File: src/rtl/decode_ctrl_if.sv
// Decode-stage bus: fetched instruction in, ID/EX register contents out.
`ifndef WORD_LEN
`define WORD_LEN 32
`endif
`ifndef EXE_CMD_LEN
`define EXE_CMD_LEN 4
`endif

interface decode_ctrl_if;
  logic [`WORD_LEN-1:0]    instr_in;
  logic                    instr_valid;
  logic [`WORD_LEN-1:0]    pc_in;
  logic                    flush;
  logic [`EXE_CMD_LEN-1:0] exe_cmd;
  logic                    mem_r_en;
  logic                    mem_w_en;
  logic                    wb_en;
  logic                    is_imm;
  logic [1:0]              br_type;
  logic [4:0]              dest;
  logic [4:0]              src1;
  logic [4:0]              src2;
  logic [`WORD_LEN-1:0]    imm_sext;
  logic [`WORD_LEN-1:0]    pc_out;
  logic                    valid_out;
  logic                    illegal;
  logic                    hazard_stall;

  // Upstream (fetch side / consumer of ID/EX)
  modport master (
    output instr_in, instr_valid, pc_in, flush,
    input  exe_cmd, mem_r_en, mem_w_en, wb_en, is_imm, br_type,
           dest, src1, src2, imm_sext, pc_out, valid_out, illegal, hazard_stall
  );

  // Decode stage
  modport slave (
    input  instr_in, instr_valid, pc_in, flush,
    output exe_cmd, mem_r_en, mem_w_en, wb_en, is_imm, br_type,
           dest, src1, src2, imm_sext, pc_out, valid_out, illegal, hazard_stall
  );
endinterface

File: src/rtl/decode_ctrl.sv
// Instruction decode with ID/EX register and single-cycle load-use interlock.
`ifndef WORD_LEN
`define WORD_LEN 32
`endif
`ifndef EXE_CMD_LEN
`define EXE_CMD_LEN 4
`endif
`ifndef EXE_ADD
`define EXE_ADD 4'b0000
`endif
`ifndef EXE_SUB
`define EXE_SUB 4'b0010
`endif
`ifndef EXE_AND
`define EXE_AND 4'b0100
`endif
`ifndef EXE_OR
`define EXE_OR 4'b0101
`endif
`ifndef EXE_NO_OPERATION
`define EXE_NO_OPERATION 4'b1111
`endif

module decode_ctrl (
  input  logic          clk,
  input  logic          rst,
  decode_ctrl_if.slave  bus
);
  localparam logic [5:0] OP_NOP  = 6'd0;
  localparam logic [5:0] OP_ADD  = 6'd1;
  localparam logic [5:0] OP_SUB  = 6'd3;
  localparam logic [5:0] OP_AND  = 6'd5;
  localparam logic [5:0] OP_OR   = 6'd6;
  localparam logic [5:0] OP_ADDI = 6'd32;
  localparam logic [5:0] OP_LD   = 6'd36;
  localparam logic [5:0] OP_ST   = 6'd37;
  localparam logic [5:0] OP_BEZ  = 6'd40;
  localparam logic [5:0] OP_BNE  = 6'd41;
  localparam logic [5:0] OP_JMP  = 6'd42;

  typedef struct packed {
    logic                    valid;
    logic [`EXE_CMD_LEN-1:0] exe_cmd;
    logic                    mem_r_en;
    logic                    mem_w_en;
    logic                    wb_en;
    logic                    is_imm;
    logic [1:0]              br_type;
    logic [4:0]              dest;
    logic [4:0]              src1;
    logic [4:0]              src2;
    logic [`WORD_LEN-1:0]    imm_sext;
    logic [`WORD_LEN-1:0]    pc;
  } idex_t;

  idex_t                idex_q, dec, bubble, idex_d;
  logic                 ld_pending;
  logic [4:0]           ld_dest;
  logic                 illegal_q;
  logic [5:0]           opcode;
  logic [4:0]           f_rd, f_rs, f_rt;
  logic [`WORD_LEN-1:0] imm;
  logic                 legal, rd1, rd2, hazard, live, issue, ld_set;

  assign opcode = bus.instr_in[31:26];
  assign f_rd   = bus.instr_in[25:21];
  assign f_rs   = bus.instr_in[20:16];
  assign f_rt   = bus.instr_in[15:11];
  assign imm    = {{16{bus.instr_in[15]}}, bus.instr_in[15:0]};

  // Opcode table: decoded ID/EX contents plus which register fields are read
  always_comb begin
    bubble         = '0;
    bubble.exe_cmd = `EXE_NO_OPERATION;
    dec            = bubble;
    legal          = 1'b1;
    rd1            = 1'b0;
    rd2            = 1'b0;
    case (opcode)
      OP_NOP: ;
      OP_ADD, OP_SUB, OP_AND, OP_OR: begin
        dec.valid = 1'b1;
        dec.wb_en = 1'b1;
        dec.dest  = f_rd;
        dec.src1  = f_rs;
        dec.src2  = f_rt;
        rd1       = 1'b1;
        rd2       = 1'b1;
        case (opcode)
          OP_SUB:  dec.exe_cmd = `EXE_SUB;
          OP_AND:  dec.exe_cmd = `EXE_AND;
          OP_OR:   dec.exe_cmd = `EXE_OR;
          default: dec.exe_cmd = `EXE_ADD;
        endcase
      end
      OP_ADDI, OP_LD: begin
        dec.valid    = 1'b1;
        dec.exe_cmd  = `EXE_ADD;
        dec.is_imm   = 1'b1;
        dec.wb_en    = 1'b1;
        dec.mem_r_en = (opcode == OP_LD);
        dec.dest     = f_rd;
        dec.src1     = f_rs;
        dec.imm_sext = imm;
        rd1          = 1'b1;
      end
      OP_ST: begin
        dec.valid    = 1'b1;
        dec.exe_cmd  = `EXE_ADD;
        dec.is_imm   = 1'b1;
        dec.mem_w_en = 1'b1;
        dec.src1     = f_rs;
        dec.src2     = f_rd;
        dec.imm_sext = imm;
        rd1          = 1'b1;
        rd2          = 1'b1;
      end
      OP_BEZ, OP_BNE: begin
        dec.valid    = 1'b1;
        dec.br_type  = (opcode == OP_BEZ) ? 2'd1 : 2'd2;
        dec.src1     = f_rs;
        dec.src2     = f_rd;
        dec.imm_sext = imm;
        rd1          = 1'b1;
        rd2          = (opcode == OP_BNE);
      end
      OP_JMP: begin
        dec.valid    = 1'b1;
        dec.br_type  = 2'd3;
        dec.is_imm   = 1'b1;
        dec.imm_sext = imm;
      end
      default: legal = 1'b0;
    endcase
    // r0 is hardwired; writing it is meaningless
    if (dec.dest == 5'd0) dec.wb_en = 1'b0;
    if (dec.valid) dec.pc = bus.pc_in;
  end

  // Interlock and issue qualification; flush and reset override everything
  always_comb begin
    live   = !rst && bus.instr_valid && !bus.flush;
    hazard = live && ld_pending && (ld_dest != 5'd0) &&
             ((rd1 && dec.src1 == ld_dest) || (rd2 && dec.src2 == ld_dest));
    issue  = live && legal && !hazard && dec.valid;
    ld_set = issue && (opcode == OP_LD) && (dec.dest != 5'd0);
    idex_d = issue ? dec : bubble;
  end

  // ID/EX register and load-tracking state
  always_ff @(posedge clk) begin
    if (rst) begin
      idex_q     <= bubble;
      illegal_q  <= 1'b0;
      ld_pending <= 1'b0;
      ld_dest    <= 5'd0;
    end else begin
      idex_q     <= idex_d;
      illegal_q  <= live && !legal;
      ld_pending <= ld_set;
      ld_dest    <= ld_set ? dec.dest : 5'd0;
    end
  end

  assign bus.valid_out    = idex_q.valid;
  assign bus.exe_cmd      = idex_q.exe_cmd;
  assign bus.mem_r_en     = idex_q.mem_r_en;
  assign bus.mem_w_en     = idex_q.mem_w_en;
  assign bus.wb_en        = idex_q.wb_en;
  assign bus.is_imm       = idex_q.is_imm;
  assign bus.br_type      = idex_q.br_type;
  assign bus.dest         = idex_q.dest;
  assign bus.src1         = idex_q.src1;
  assign bus.src2         = idex_q.src2;
  assign bus.imm_sext     = idex_q.imm_sext;
  assign bus.pc_out       = idex_q.pc;
  assign bus.illegal      = illegal_q;
  assign bus.hazard_stall = hazard;
endmodule

File: src/flat_wrapper.sv
// flat-port wrapper written by rule: the top's interface ports become plain ports
module decode_ctrl_flat 
  (clk, rst, bus_instr_in, bus_instr_valid, bus_pc_in, bus_flush, bus_exe_cmd, bus_mem_r_en, bus_mem_w_en, bus_wb_en, bus_is_imm, bus_br_type, bus_dest, bus_src1, bus_src2, bus_imm_sext, bus_pc_out, bus_valid_out, bus_illegal, bus_hazard_stall);
  decode_ctrl_if bus_i ();
  input  logic clk;
  input  logic rst;
  input wire logic [$bits(bus_i.instr_in)-1:0] bus_instr_in;
  input wire logic [$bits(bus_i.instr_valid)-1:0] bus_instr_valid;
  input wire logic [$bits(bus_i.pc_in)-1:0] bus_pc_in;
  input wire logic [$bits(bus_i.flush)-1:0] bus_flush;
  output wire logic [$bits(bus_i.exe_cmd)-1:0] bus_exe_cmd;
  output wire logic [$bits(bus_i.mem_r_en)-1:0] bus_mem_r_en;
  output wire logic [$bits(bus_i.mem_w_en)-1:0] bus_mem_w_en;
  output wire logic [$bits(bus_i.wb_en)-1:0] bus_wb_en;
  output wire logic [$bits(bus_i.is_imm)-1:0] bus_is_imm;
  output wire logic [$bits(bus_i.br_type)-1:0] bus_br_type;
  output wire logic [$bits(bus_i.dest)-1:0] bus_dest;
  output wire logic [$bits(bus_i.src1)-1:0] bus_src1;
  output wire logic [$bits(bus_i.src2)-1:0] bus_src2;
  output wire logic [$bits(bus_i.imm_sext)-1:0] bus_imm_sext;
  output wire logic [$bits(bus_i.pc_out)-1:0] bus_pc_out;
  output wire logic [$bits(bus_i.valid_out)-1:0] bus_valid_out;
  output wire logic [$bits(bus_i.illegal)-1:0] bus_illegal;
  output wire logic [$bits(bus_i.hazard_stall)-1:0] bus_hazard_stall;
  assign bus_i.instr_in = bus_instr_in;
  assign bus_i.instr_valid = bus_instr_valid;
  assign bus_i.pc_in = bus_pc_in;
  assign bus_i.flush = bus_flush;
  assign bus_exe_cmd = bus_i.exe_cmd;
  assign bus_mem_r_en = bus_i.mem_r_en;
  assign bus_mem_w_en = bus_i.mem_w_en;
  assign bus_wb_en = bus_i.wb_en;
  assign bus_is_imm = bus_i.is_imm;
  assign bus_br_type = bus_i.br_type;
  assign bus_dest = bus_i.dest;
  assign bus_src1 = bus_i.src1;
  assign bus_src2 = bus_i.src2;
  assign bus_imm_sext = bus_i.imm_sext;
  assign bus_pc_out = bus_i.pc_out;
  assign bus_valid_out = bus_i.valid_out;
  assign bus_illegal = bus_i.illegal;
  assign bus_hazard_stall = bus_i.hazard_stall;
  decode_ctrl u_core (.clk(clk), .rst(rst), .bus(bus_i));
endmodule
File: config.mk
export PLATFORM = asap7
export DESIGN_NAME = decode_ctrl_flat
export DESIGN_NICKNAME = d
export VERILOG_FILES = /design/src/rtl/decode_ctrl_if.sv /design/src/rtl/decode_ctrl.sv /design/src/flat_wrapper.sv
export SDC_FILE = /design/constraint.sdc
export NUM_CORES = 1
export LEC_CHECK = 0
export BUFFER_PORTS_ARGS = -buffer_cell BUFx2_ASAP7_75t_R
export CORE_MARGIN = 1
export CORE_UTILIZATION = 52
export CORNER = BC
export CTS_CLUSTER_DIAMETER = 25
export DETAILED_ROUTE_END_ITERATION = 12
export HOLD_SLACK_MARGIN = 12.0
export PLACE_DENSITY = 0.86
export SETUP_SLACK_MARGIN = 10.0
export SKIP_CTS_REPAIR_TIMING = 1
export SLEW_MARGIN = 10
export SYNTH_ARGS = -nofsm -noshare
export SYNTH_HDL_FRONTEND = slang
export SYNTH_SLANG_ARGS = --single-unit
File: constraint.sdc
# times in ps, capacitances in fF
create_clock -name clk -period 455 [get_ports clk]
set_clock_uncertainty 15 [all_clocks]
set_input_delay 91 -clock clk [delete_from_list [all_inputs] [get_ports clk]]
set_output_delay 91 -clock clk [all_outputs]
set_load 1 [all_outputs]
==> key figures, run 1 <==
Global route
  – Vias in the first global route: 3130
  – Global Route Usage Sum: 8.26%
  – Congestion Overflow GR: 0
  – First-pass GRT wire length: 1330 µm
  – Largest net degree at the start of global routing: 26

Floorplanning
  – Core area: ~85 µm²
  – Initial Util: 52.9%
  – Ports: 160
  – Die area: 128 µm²
  – Chip width: 11.3 µm
  – Die height: 11.3 µm
  – Row cnt: 34

Timing
  – Part of the cycle the worst path needs: 89.7%
  – Max-slew violations: 0
  – RSZ-0062 raised after global routing: false
  – Worst-Margin Slew: 92.5 ps
  – Setup TNS: 0 ps
  – Final setup violation count: 0
  – Peak Freq: roughly 2.5 GHz
  – Min Clock Period, post-route: just over 400 ps
  – Hold Fails Final Rpt: 0
  – Max-slew headroom at the worst pin: 71.1%

Synth
  – Syn Std Cell Area: 45.1 µm²
  – Post-synth ARST share: 0%
  – Synth top area cells: DFFHQNx1 52%, AND2x2 11%, INVx1 8.1%, AND3x1 3.7%, BUFx2 3.1%
  – Mapped Nets: 411
  – Mean post-synth cell area: 0.132 µm²
  – Register area share after synthesis: a little over half
  – Yosys top cell area share: 52.3%
  – Most common cell in the netlist: INVx1
  – Top_reg_cell synth: DFFHQNx1
  – Cell taking the most area after synthesis: DFFHQNx1
  – Mapped Cells: ~340
  – Warnings from Yosys: 1
  – Synth cell types: 30
  – Register bit total from synthesis: 81
  – Synth cell count leaders: 84 x INVx1, 81 x DFFHQNx1, 58 x AND2x2

Placed design
  – Detailed Place HPWL: between 700 and 800 µm
  – GPL Wtd Cong: 0.508
  – Placed cell area: 56.7 µm²
  – Port bufs: 159
  – Number of instances in the placed design: 545

Power
  – Psw: 118 µW
  – Clk pwr share: 32.8%
  – Switching part of the total power: 25.4%
  – Internal: 348 µW
  – Comb pwr share: 9.0%
  – Maximum vdd drop: 1970 µV
  – Pleak: 37.3 nW
  – Pwr/cell area: 8020 nW/µm²
  – Sequential share of power: 58.2%

Detailed routing
  – First DRT Iteration DRCs: 42
  – Routed WL: about 860 µm
  – Drt wl/cell: 1.53 µm
  – # DRC: 0
  – Via count: 3083
  – Post-route ant nets: 0
  – DR vias/cell: 5.50
  – TritonRoute pass-1 iters: 3

Worst setup path
  – WP data required: 349 ps
  – Crit end category: output pin
  – Arr. time, crit path: 302 ps
  – Worst setup SP type: input pin
  – R2R Path Start: u_core.ld_dest[3]
  – Worst-case reg-to-reg path depth: 7
  – R2r setup slk: 195 ps
  – Crit path max fanout: 11
  – RR Endpoint: u_core.bus.br_type[1]
  – Kind of critical path: in -> out

Min path
  – Hold path depth: 2
  – HP Start: bus_instr_in[25]
  – Worst min-delay path category: in -> reg
  – Hold Path Sink: u_core.ld_dest[4]

Clock tree
  – Num CTS Buffers: 9
  – Htree depth: 3
  – CTS max path bufs: 2
  – CTS tree: built
  – Clock slew at reported path FFs: 33 ps
  – Clock Latency Late Sink: 49 ps
  – CTS root buf: BUFx2
  – TritonCTS Sinks: approximately 80

Flow run
  – Max Cap Viol: 0

Cells and area
  – Share of cells above drive strength 1: roughly half
  – N_diodes: 0
  – Post-Layout Inst Area: 58.1 µm²
  – Final nets: ~560
  – Layout area overhead: 28.8%
  – Finished Layout Cells: 561

Status
  – Outcome: finished, final reports clean
## critical path, cell delays in order
cell and delay (ps):
BUFx2 23, INVx1 18, OR3x1 26, AOI211x1 18, AO22x1 27, XOR2x2 27
AND5x2 29, AO21x1 13, AND2x2 14, BUFx2 14
## state kept, by name (all words and copies together), names as in the netlist, 2 cells and up
register	flops
u_core.ld_dest	5
u_core.bus.pc_out	32
u_core.bus.br_type	2
u_core.bus.imm_sext	16
u_core.bus.src2	5
u_core.bus.dest	5
u_core.bus.src1	5
u_core.bus.exe_cmd	4
## routing by layer
layer | vias to the layer above | wire length [µm] | GRT usage [%]
M7 | - | 0 | 0
M6 | 0 | 0 | 0
M5 | 0 | 75 | 5.03
M4 | 83 | 122 | 3.98
M3 | 221 | 375 | 15.8
M2 | 1470 | 286 | 16.1
M1 | 1309 | - | -
## worst max-delay path by stage
stage,from,endpoint,cells after the start
CTS,bus_instr_in[28],bus_hazard_stall,10
global route,bus_instr_in[28],bus_hazard_stall,10
finish,bus_instr_in[28],bus_hazard_stall,10
floorplan,bus_instr_in[26],bus_hazard_stall,9
global placement,bus_instr_in[28],bus_hazard_stall,10
detailed placement,bus_instr_in[28],bus_hazard_stall,10
## power groups by stage
| stage | Sequential [mW] | Combinational (mW) | Clock [mW] |
|---|---|---|---|
| CTS | 0.271 | 0.0422 | 0.155 |
| finish | 0.271 | 0.0421 | 0.153 |
| floorplan | 0.282 | 0.0243 | 0 |
| detailed placement | 0.282 | 0.0421 | 0 |
| global placement | 0.282 | 0.0414 | 0 |
| global route | 0.271 | 0.0440 | 0.163 |
## cell type report
cell class                      instances  area, µm²
Fill cell                             447       27.1
Sequential cell                        81       23.6
Multi-Input combinational cell        150       15.4
Timing Repair Buffer                  161       11.9
Inverter                               85       3.75
Tap cell                               68       1.98
Clock buffer                           11       1.01
Clock inverter                          5      0.452
## per-stage QoR
stage | power (mW) | worst slack, ps | utilization [%] | hold WS [ps]
floorplan | 0.306 | 90.0 | - | 53.1
global placement | 0.323 | 50.3 | 66.5 | 67.6
detailed placement | 0.324 | 48.3 | 66.5 | 70.8
CTS | 0.468 | 48.3 | 68.2 | 35.7
global route | 0.478 | 39.9 | 68.2 | 33.7
finish | 0.466 | 46.8 | 68.2 | 36.8
## layout by cell type (no fill, tap or decap), drive strengths merged
cell,count
OR3,8
OR2,5
XNOR2,1
AND2,58
XOR2,9
AOI211,2
OA211,1
AND3,19
NAND2,7
OR5,3
OAI21,4
OR4,5
OA21,2
AO21,7
BUF,172
DFFHQN,81
AO221,1
AND5,4
AND4,4
NAND3,4
NOR2,1
AO22,4
INV,90
AOI221,1
## cell families (layout without fill, tap and decap cells)
family / count (synthesis) / in the layout / synth area share, %
AO/OA/AOI/OAI: 22 / 22 / 5.82
XOR/XNOR: 10 / 10 / 3.62
buffers and inverters: 112 / 262 / 13.4
flip-flops: 81 / 81 / 52.3
AND/OR/NAND/NOR: 118 / 118 / 24.8
Power figures use the tool's default switching activity.
==> run 2: changes to the inputs <==
==> constraint.sdc (replaced) <==
# times in ps, capacitances in fF
create_clock -name clk -period 530 [get_ports clk]
set_clock_uncertainty 15 [all_clocks]
set_input_delay 106 -clock clk [delete_from_list [all_inputs] [get_ports clk]]
set_output_delay 106 -clock clk [all_outputs]
set_load 1 [all_outputs]
==> key figures, run 2 (synthesis gave the netlist of run 1 again) <==
Cells and area
  – Max FFs per register: 32 (unchanged)
  – Commonest non-fill, non-tap cell in the layout: BUFx2
  – Filler cell count: 439 (-1.8%)
  – Final nets: 555 (-0.18%)
  – Most frequent cells in the layout: 170 x BUFx2, 84 x INVx1, 81 x DFFHQNx1, 58 x AND2x2, 19 x AND3x1
  – Share of cells above drive strength 1: 51.4% (-0.099 points)
  – Layout area overhead: 29.9%
  – Multi-input combinational cell area: 15.4 µm² (unchanged)
  – N_diodes: 0 (unchanged)
  – Util after Layout: 68.7% (+0.55 points)
  – Storage cell area: 23.6 µm² (unchanged)

Global route
  – Largest net degree at the start of global routing: 65 (+150%)
  – Vias in the first global route: 3017 (-3.6%)
  – First-pass GRT wire length: 1320 µm (-0.60%)
  – Congestion Overflow GR: 0 (unchanged)
  – Global Route Usage Sum: 8.32% (+0.059 points)

Timing
  – Hold Fails Final Rpt: 0 (unchanged)
  – Max-slew headroom at the worst pin: 66.1% (-5.0 points)
  – Min Clock Period, post-route: 441 ps
  – Peak Freq: 2.27 GHz
  – Final setup violation count: 0 (unchanged)
  – Worst-Margin Slew: 109 ps (+16.1 ps)
  – Setup TNS: 0 ps (unchanged)
  – RSZ-0062 raised after global routing: false
  – Max-slew violations: 0 (unchanged)
  – Part of the cycle the worst path needs: between 80% and 90%

Floorplanning
  – Die area: 128 µm² (unchanged)
  – Row cnt: 34 (unchanged)
  – Core area: 85.3 µm² (unchanged)
  – Ports: 160 (unchanged)
  – Die height: 11.3 µm (unchanged)
  – Initial Util: 52.9% (unchanged)
  – Chip width: 11.3 µm (unchanged)

Min path
  – Worst min-delay path category: in -> reg

Worst setup path
  – WP data required: 409 ps (+60 ps)
  – Kind of critical path: in -> out
  – Crit path max fanout: 11 (unchanged)
  – Crit end category: output pin
  – Worst setup SP type: input pin
  – Arr. time, crit path: 320 ps (+18 ps)

Clock tree
  – Clock slew at reported path FFs: 29 ps (-4 ps)
  – CTS tree: built
  – Htree depth: 3 (unchanged)
  – TritonCTS Sinks: 81 (unchanged)
  – CTS max path bufs: 2 (unchanged)
  – CTS root buf: BUFx2
  – Clock Latency Late Sink: 48 ps (about the same)
  – Num CTS Buffers: 9 (unchanged)

Flow run
  – Max Cap Viol: 0 (unchanged)

Detailed routing
  – Drt wl/cell: 1.54 µm (+0.30%)
  – DR vias/cell: 5.51 (+0.18%)
  – First DRT Iteration DRCs: 74 (+76%)
  – # DRC: 0 (unchanged)
  – Routed WL: 861 µm (+0.12%)
  – Post-route ant nets: 0 (unchanged)
  – Via count: 3083 (unchanged)
  – TritonRoute pass-1 iters: 4 (+1)

Placed design
  – Detailed Place HPWL: 714 µm (-2.6%)
  – GPL Wtd Cong: 0.505 (-0.71%)
  – Port bufs: 159 (unchanged)

Power
  – Pwr/cell area: 7580 nW/µm² (-5.4%)
  – Maximum vdd drop: 2710 µV (+38%)
  – Pleak: 37.8 nW (+1.2%)

Status
  – Outcome: finished, final reports clean
==> run 2: cell types whose count changed in the layout (fill, tap and decap cells not counted) <==
cell,before,now
BUFx3,0,1
BUFx6f,2,0
INVx3,3,1
INVx5,3,1
BUFx24,0,2
BUFx2,168,170
==> run 2: metrics by stage <==
stage / worst slack [ps] / cells / hold WS, ps / cell area, µm² / total power [mW]
after global routing: 84.9 / 560 / 47.4 / 58.6 / 0.455
after floorplan: 135 / 343 / 53.1 / 45.1 / 0.263
final: 89.2 / 560 / 52.1 / 58.6 / 0.444
after detailed placement: 90.6 / 544 / 69.5 / 56.5 / 0.278
after CTS: 90.9 / 560 / 50.8 / 58.6 / 0.446
after global placement: 94.9 / 544 / 67.7 / 56.5 / 0.277
==> run 2: final timing paths <==
path / start / to / slack [ps] / cells past startpoint
max: bus_instr_in[28] / bus_hazard_stall / 89 / 10
min: bus_instr_in[17] / u_core.bus.src1[1] / 52 / 2
max reg2reg: u_core.ld_dest[3] / u_core.bus.exe_cmd[3] / 274 / 7
min reg2reg: u_core.ld_pending / u_core.bus.imm_sext[8] / 68 / 4
==> run 2: layout make-up <==
class / instances / share of cell area, %
Clock buffer: 15 / 3.46
Clock inverter: 1 / 0.174
Multi-Input combinational cell: 150 / 26.3
Timing Repair Buffer: 160 / 19.9
Tap cell: 68 / 3.38
Sequential cell: 81 / 40.3
Inverter: 85 / 6.39
==> run 2: power breakdown <==
group / internal, mW / total (mW) / switching (mW)
sequential: 0.232 / 0.233 / 0.000606
combinational: 0.0189 / 0.0359 / 0.0170
clock: 0.0964 / 0.176 / 0.0794
==> run 2: metal layers <==
metal | track usage (%) | vias to the layer above | wire length [µm]
M7 | 0 | - | 0
M6 | 0 | 0 | 0
M5 | 4.43 | 0 | 68
M4 | 4.63 | 78 | 140
M3 | 16.1 | 253 | 376
M2 | 16.0 | 1443 | 274
M1 | - | 1309 | -
==> run 2: critical path, stage by stage <==
cell and delay [ps]:
BUFx2 23, INVx1 19, OR3x1 27, AOI211x1 19
AO22x1 27, XOR2x2 27, AND5x2 29, AO21x1 13
AND2x2 14, BUFx2 14
